==> config.mk <==
export PLATFORM = ihp-sg13g2
export DESIGN_NAME = snd_mix4
export DESIGN_NICKNAME = d
export VERILOG_FILES = /design/src/rtl/snd_mix4.sv
export SDC_FILE = /design/constraint.sdc
export NUM_CORES = 2
export LEC_CHECK = 0
export ABC_CLOCK_PERIOD_IN_PS = 4300
export BUFFER_PORTS_ARGS = -buffer_cell sg13g2_buf_2
export CORE_ASPECT_RATIO = 0.7
export CORE_MARGIN = 22
export CORE_UTILIZATION = 45
export CTS_CLUSTER_SIZE = 7
export DETAILED_ROUTE_END_ITERATION = 8
export HOLD_SLACK_MARGIN = 0.12
export SYNTH_ARGS = -nofsm -noshare
export SYNTH_HDL_FRONTEND = slang
export SYNTH_SLANG_ARGS = --single-unit
==> constraint.sdc <==
create_clock -name clk -period 4.3 [get_ports clk]
set_input_delay 1.075 -clock clk [delete_from_list [all_inputs] [get_ports clk]]
set_output_delay 1.075 -clock clk [all_outputs]
set_load 0.05 [all_outputs]
==> src/rtl/snd_mix4.sv <==
// snd_mix4 - four-channel signed audio mixer.
//
// Each channel is sign-extended to the widest channel width, scaled by an
// unsigned 4.4 gain (8'h10 = unity), the four products are summed, the sum
// is shifted right by 4 (floor) and saturated to wout bits. Three-stage
// pipeline advancing on cen; synchronous active-high reset.
//
// Ports:
//   clk          system clock
//   rst          synchronous reset, active high (overrides cen)
//   cen          clock enable, pipeline advances only when high
//   ch0..ch3     signed samples, widths w0..w3
//   gain0..gain3 unsigned 4.4 gains
//   mixed        signed saturated mix, wout bits
//   clip         (only with SND_MIX4_CLIP_EN) high for a saturated sample
//
// Optional feature macro: SND_MIX4_CLIP_EN adds the clip output.

module snd_mix4 #(
  parameter int w0   = 16,
  parameter int w1   = 16,
  parameter int w2   = 16,
  parameter int w3   = 16,
  parameter int wout = 16
) (
  input  logic            clk,
  input  logic            rst,
  input  logic            cen,
  input  logic [w0-1:0]   ch0,
  input  logic [w1-1:0]   ch1,
  input  logic [w2-1:0]   ch2,
  input  logic [w3-1:0]   ch3,
  input  logic [7:0]      gain0,
  input  logic [7:0]      gain1,
  input  logic [7:0]      gain2,
  input  logic [7:0]      gain3,
  output logic [wout-1:0] mixed
`ifdef SND_MIX4_CLIP_EN
  ,
  output logic            clip
`endif
);

  localparam int wm01 = (w0 > w1) ? w0 : w1;
  localparam int wm23 = (w2 > w3) ? w2 : w3;
  localparam int wm   = (wm01 > wm23) ? wm01 : wm23;
  localparam int wp   = wm + 9;
  localparam int wsum = wm + 11;
  // Compare width: wide enough for both the shifted sum and the output
  // limits, plus one bit so the limits are representable as signed values.
  localparam int ws   = (((wm + 7) > wout) ? (wm + 7) : wout) + 1;

  localparam logic signed [ws-1:0] sat_hi = {{(ws-wout+1){1'b0}}, {(wout-1){1'b1}}};
  localparam logic signed [ws-1:0] sat_lo = {{(ws-wout+1){1'b1}}, {(wout-1){1'b0}}};

  logic signed [wm-1:0]   x0, x1, x2, x3;
  logic signed [wp-1:0]   p0_r, p1_r, p2_r, p3_r;
  logic signed [wsum-1:0] sum_r;
  logic signed [ws-1:0]   s_ext;
  logic [wout-1:0]        mixed_nxt;
`ifdef SND_MIX4_CLIP_EN
  logic                   clip_nxt;
`endif

  assign x0 = wm'(signed'(ch0));
  assign x1 = wm'(signed'(ch1));
  assign x2 = wm'(signed'(ch2));
  assign x3 = wm'(signed'(ch3));

  // Arithmetic shift of the sum floors toward -inf; the cast only drops
  // sign copies or adds them.
  assign s_ext = ws'(sum_r >>> 4);

  always_comb begin
    mixed_nxt = s_ext[wout-1:0];
`ifdef SND_MIX4_CLIP_EN
    clip_nxt  = 1'b0;
`endif
    if (s_ext > sat_hi) begin
      mixed_nxt = sat_hi[wout-1:0];
`ifdef SND_MIX4_CLIP_EN
      clip_nxt  = 1'b1;
`endif
    end else if (s_ext < sat_lo) begin
      mixed_nxt = sat_lo[wout-1:0];
`ifdef SND_MIX4_CLIP_EN
      clip_nxt  = 1'b1;
`endif
    end
  end

  always_ff @(posedge clk) begin
    if (rst) begin
      p0_r  <= '0;
      p1_r  <= '0;
      p2_r  <= '0;
      p3_r  <= '0;
      sum_r <= '0;
      mixed <= '0;
`ifdef SND_MIX4_CLIP_EN
      clip  <= 1'b0;
`endif
    end else if (cen) begin
      // Gain is zero-extended to 9 bits so it stays non-negative as a
      // signed multiplicand.
      p0_r  <= wp'(x0) * wp'(signed'({1'b0, gain0}));
      p1_r  <= wp'(x1) * wp'(signed'({1'b0, gain1}));
      p2_r  <= wp'(x2) * wp'(signed'({1'b0, gain2}));
      p3_r  <= wp'(x3) * wp'(signed'({1'b0, gain3}));
      sum_r <= wsum'(p0_r) + wsum'(p1_r) + wsum'(p2_r) + wsum'(p3_r);
      mixed <= mixed_nxt;
`ifdef SND_MIX4_CLIP_EN
      clip  <= clip_nxt;
`endif
    end
  end

endmodule

==> flow_summary_export.csv <==
group,metric,value,unit
outcome,outcome,"finished with violations",
outcome,failed_checks,"max-fanout violations, negative setup slack",
pwr,finalPower,14.01,mW
cells_and_area,regArea,6613,um2
min_path,hp-class,"flip-flop to flip-flop",
setup_path,cp-end-kind,"flip-flop",
setup_path,critPathKind,"primary input to flip-flop",
synthesis,synth_area,61430,um2
global_routing,metal2_usage,21.60,%
floorplanning,die_y,353.1,um
placement,port_buffers,114,
sta,post-route-min-period,4.379,ns
sta,skew,0.008252,ns
setup_path,rr_startpoint,"p0_r[1]$_SDFFE_PP0P_",
sta,rsz0062_at_grt,"yes",
setup_path,worstSetupEndpoint,"p2_r[20]$_SDFFE_PP0P_",
setup_path,start_kind,"primary input",
pwr,power_switching,5.991,mW
synthesis,synth_compound_area_share,21.58,%
clock_network,tritoncts,"built",
setup_path,critical_path.startpoint,"ch2[4]",
pwr,seqPwrFrac,17.5,%
clock_network,htreeDepth,5,
clock_network,cts.clk_slew.worst_paths,0.02,ns
synthesis,synthSimpleGateAreaFrac,32.40,%
floorplanning,core_area,135100,um2
placement,dp_hpwl,115100,um
setup_path,r2r_cells,26,
floorplanning,rows,81,
pwr,ir_drop,11.38,mV
cells_and_area,antenna_cells,0,
route,drt_iter0_drc,1727,
pwr,combPwrFrac,66.6,%
global_routing,use_metal4,0,%
route,via_per_inst,5.613,
synthesis,syn_inst,5631,
global_routing,grt_first_pass_wirelength,217300,um
setup_path,crit_fanout,8,
clock_network,numCtsBuffers,49,
floorplanning,die-width,485.6,um
setup_path,slowest_delay,0.23,ns
global_routing,grtUsageTotal,9.836,%
clock_network,clkSinkCount,135,
synthesis,ys_seq_elements,135,
setup_path,rrSetupSlack,0.42,ns
floorplanning,dieArea,171500,um2
synthesis,yosys_warnings,1,
synthesis,synth_top_area_share,16.61,%
route,wl_per_cell,20.02,um
synthesis,yosys-top-cells-area,"xnor2_1 17%, dfrbpq_1 11%, nand2_1 9.6%, o21ai_1 8.5%, a21oi_1 6.6%",
route,ant_nets,0,
synthesis,yosys-mux-area-fraction,0.9541,%
pwr,leakage,4214,nW
sta,max_slew.worst_pin.slew,0.5449,ns
cells_and_area,syn2layout_area_growth,19.85,%
setup_path,r2r_end,"sum_r[24]$_SDFFE_PP0P_",
cells_and_area,fin_nets,6966,
global_routing,grt_busiest_layer,"Metal2",
synthesis,synth_cell_types,43,
cells_and_area,fillers,8177,
route,drc,0,
synthesis,synth.top_cells.by_count,"810 x nand2_1, 703 x xnor2_1, 575 x o21ai_1",
clock_network,clk_latency,0.29,ns
floorplanning,initial_core_util,45.48,%
setup_path,cp.required,4.47,ns
sta,finalHoldViolCount,0,
synthesis,seq_area_frac_synth,10.77,%
route,drt-pass1-iter-count,5,
sta,timing.final.ws_setup,-0.07895,ns
sta,drv_fanout,1,
sta,relSlewSlack,78.27,%
floorplanning,io_pins,115,
global_routing,grt_pass1_vias,37310,
cells_and_area,drive_gt1_share,8.455,%
synthesis,synth_area_per_cell,10.91,um2
placement,gp_congestion,0.5085,
setup_path,slowest_stage,"nor4_2",
sta,setup_viol,3,
synthesis,synth_comb_area_leader,"simple AND/OR/NAND/NOR gates",
sta,slew_violations,0,
pwr,p_clk_share,15.9,%
synthesis,synth_xor_area_share,21.76,%
pwr,p_sw_share,42.76,%
pwr,intPower,8.016,mW
sta,final.period_utilization,101.8,%
sta,max_freq,0.2284,GHz
global_routing,antenna_found_initial,0,
clock_network,hold_buffers,0,
pwr,powerDensity,190.3,nW/um2
global_routing,metal3_usage,17.99,%
cells_and_area,multi_input_area,47590,um2
synthesis,synth.largest_area_cell,"xnor2_1",
clock_network,clockRootBuffer,"buf_16",
clock_network,clockBufferDepth,3,
synthesis,yosysMostFrequentCell,"nand2_1",
global_routing,overflow,0,
setup_path,crit_arrival,4.55,ns
route,num_vias,38570,
flow_run,cap_violations,0,
synthesis,synth_flop_cell,"dfrbpq_1",
global_routing,grt_max_degree,17,
sta,holdWs,0.2996,ns
floorplanning,taps,0,
route,wirelength,137600,um
flip-flops by register name, summed over array words and instances (netlist names):
signal  count
p0_r       24
p1_r       24
p2_r       24
p3_r       24
sum_r      23
mixed      16
routing by layer:
layer   share of wire, %  routed length [um]  vias up
Metal4               2.3                3137        2
Metal1                 -                   -    20890
Metal5                 0                   0        -
Metal3                48               66330      735
Metal2                49               68090    16950
worst min-delay path by stage:
stage	slack (ns)	end	cells past startpoint	from
6_report	0.30	mixed[3]$_SDFFE_PP0P_	2	mixed[3]$_SDFFE_PP0P_
5_1_grt	0.31	mixed[11]$_SDFFE_PP0P_	2	mixed[11]$_SDFFE_PP0P_
4_1_cts	0.30	mixed[4]$_SDFFE_PP0P_	2	mixed[4]$_SDFFE_PP0P_
3_5_place_dp	0.29	mixed[4]$_SDFFE_PP0P_	2	mixed[4]$_SDFFE_PP0P_
3_3_place_gp	0.29	mixed[1]$_SDFFE_PP0P_	2	mixed[1]$_SDFFE_PP0P_
2_1_floorplan	0.28	sum_r[15]$_SDFFE_PP0P_	2	sum_r[15]$_SDFFE_PP0P_
placed cells by master (no fill, tap or decap), drive strengths merged, types with 35 or more instances in the layout:
cell	Yosys	final
buf	658	1759
nand2	830	830
xnor2	703	703
o21ai	575	575
nor2	548	548
a21oi	458	458
xor2	218	218
nand2b	172	172
inv	161	168
and2	162	162
a22oi	144	144
dfrbpq	135	135
tiehi	1	135
nor3	130	130
nand3	115	115
or2	108	108
nor2b	107	107
a21o	101	101
nand4	87	87
a221oi	67	67
nor4	35	35
layout make-up:
cell class | instances | area share [%]
tie cells | 135 | 1.331
repair buffers | 1710 | 20.78
inverters | 161 | 1.198
clock buffers | 49 | 3.019
multi-input cells | 4675 | 64.64
flip-flops and latches | 135 | 8.982
clock inverters | 7 | 0.05175
power by group through the flow:
stage | Sequential, mW | Clock [mW] | Combinational, mW
final | 2.45 | 2.23 | 9.33
after global routing | 2.49 | 2.29 | 10.3
after CTS | 2.46 | 2.23 | 8.86
after detailed placement | 2.47 | 0 | 8.79
after global placement | 2.46 | 0 | 8.57
after floorplan | 2.32 | 0 | 6.81
per-stage QoR:
| step | instance area [um2] | std cells | setup slack, ns | util, % | TNS [ns] |
|---|---|---|---|---|---|
| floorplan | 62460 | 5765 | -0.05424 | - | -0.05424 |
| global placement | 68170 | 6650 | -0.2887 | 50.47 | -2.725 |
| detailed placement | 68170 | 6650 | -0.3829 | 50.47 | -4.965 |
| CTS | 70470 | 6709 | 0.02875 | 52.17 | 0 |
| global route | 73630 | 6872 | -0.3739 | 54.51 | -2.778 |
| finish | 73630 | 6872 | -0.07895 | 54.51 | -0.1598 |
worst max-delay path: cells and delay by family:
kind            cells  cell delay (ns)
simple gates        9             1.02
compound gates     10             1.23
xor+xnor            4             0.61
buf+inv             6             0.61
cell families (layout without fill, tap and decap cells):
group / Yosys count / count (layout)
XOR/XNOR: 921 / 921
AO/OA/AOI/OAI: 1345 / 1345
AND/OR/NAND/NOR: 2377 / 2377
multiplexers: 32 / 32
buffers and inverters: 820 / 1927
flip-flops: 135 / 135
other: 1 / 135
repair_timing:
action | 4_1_cts | 5_1_grt
endpoints found under the setup margin | 6 | 25
pin swaps | 2 | 299
gates resized for setup | 0 | 291
gates cloned | 0 | 0
setup buffers | 3 | 172
Power figures use the tool's default switching activity.
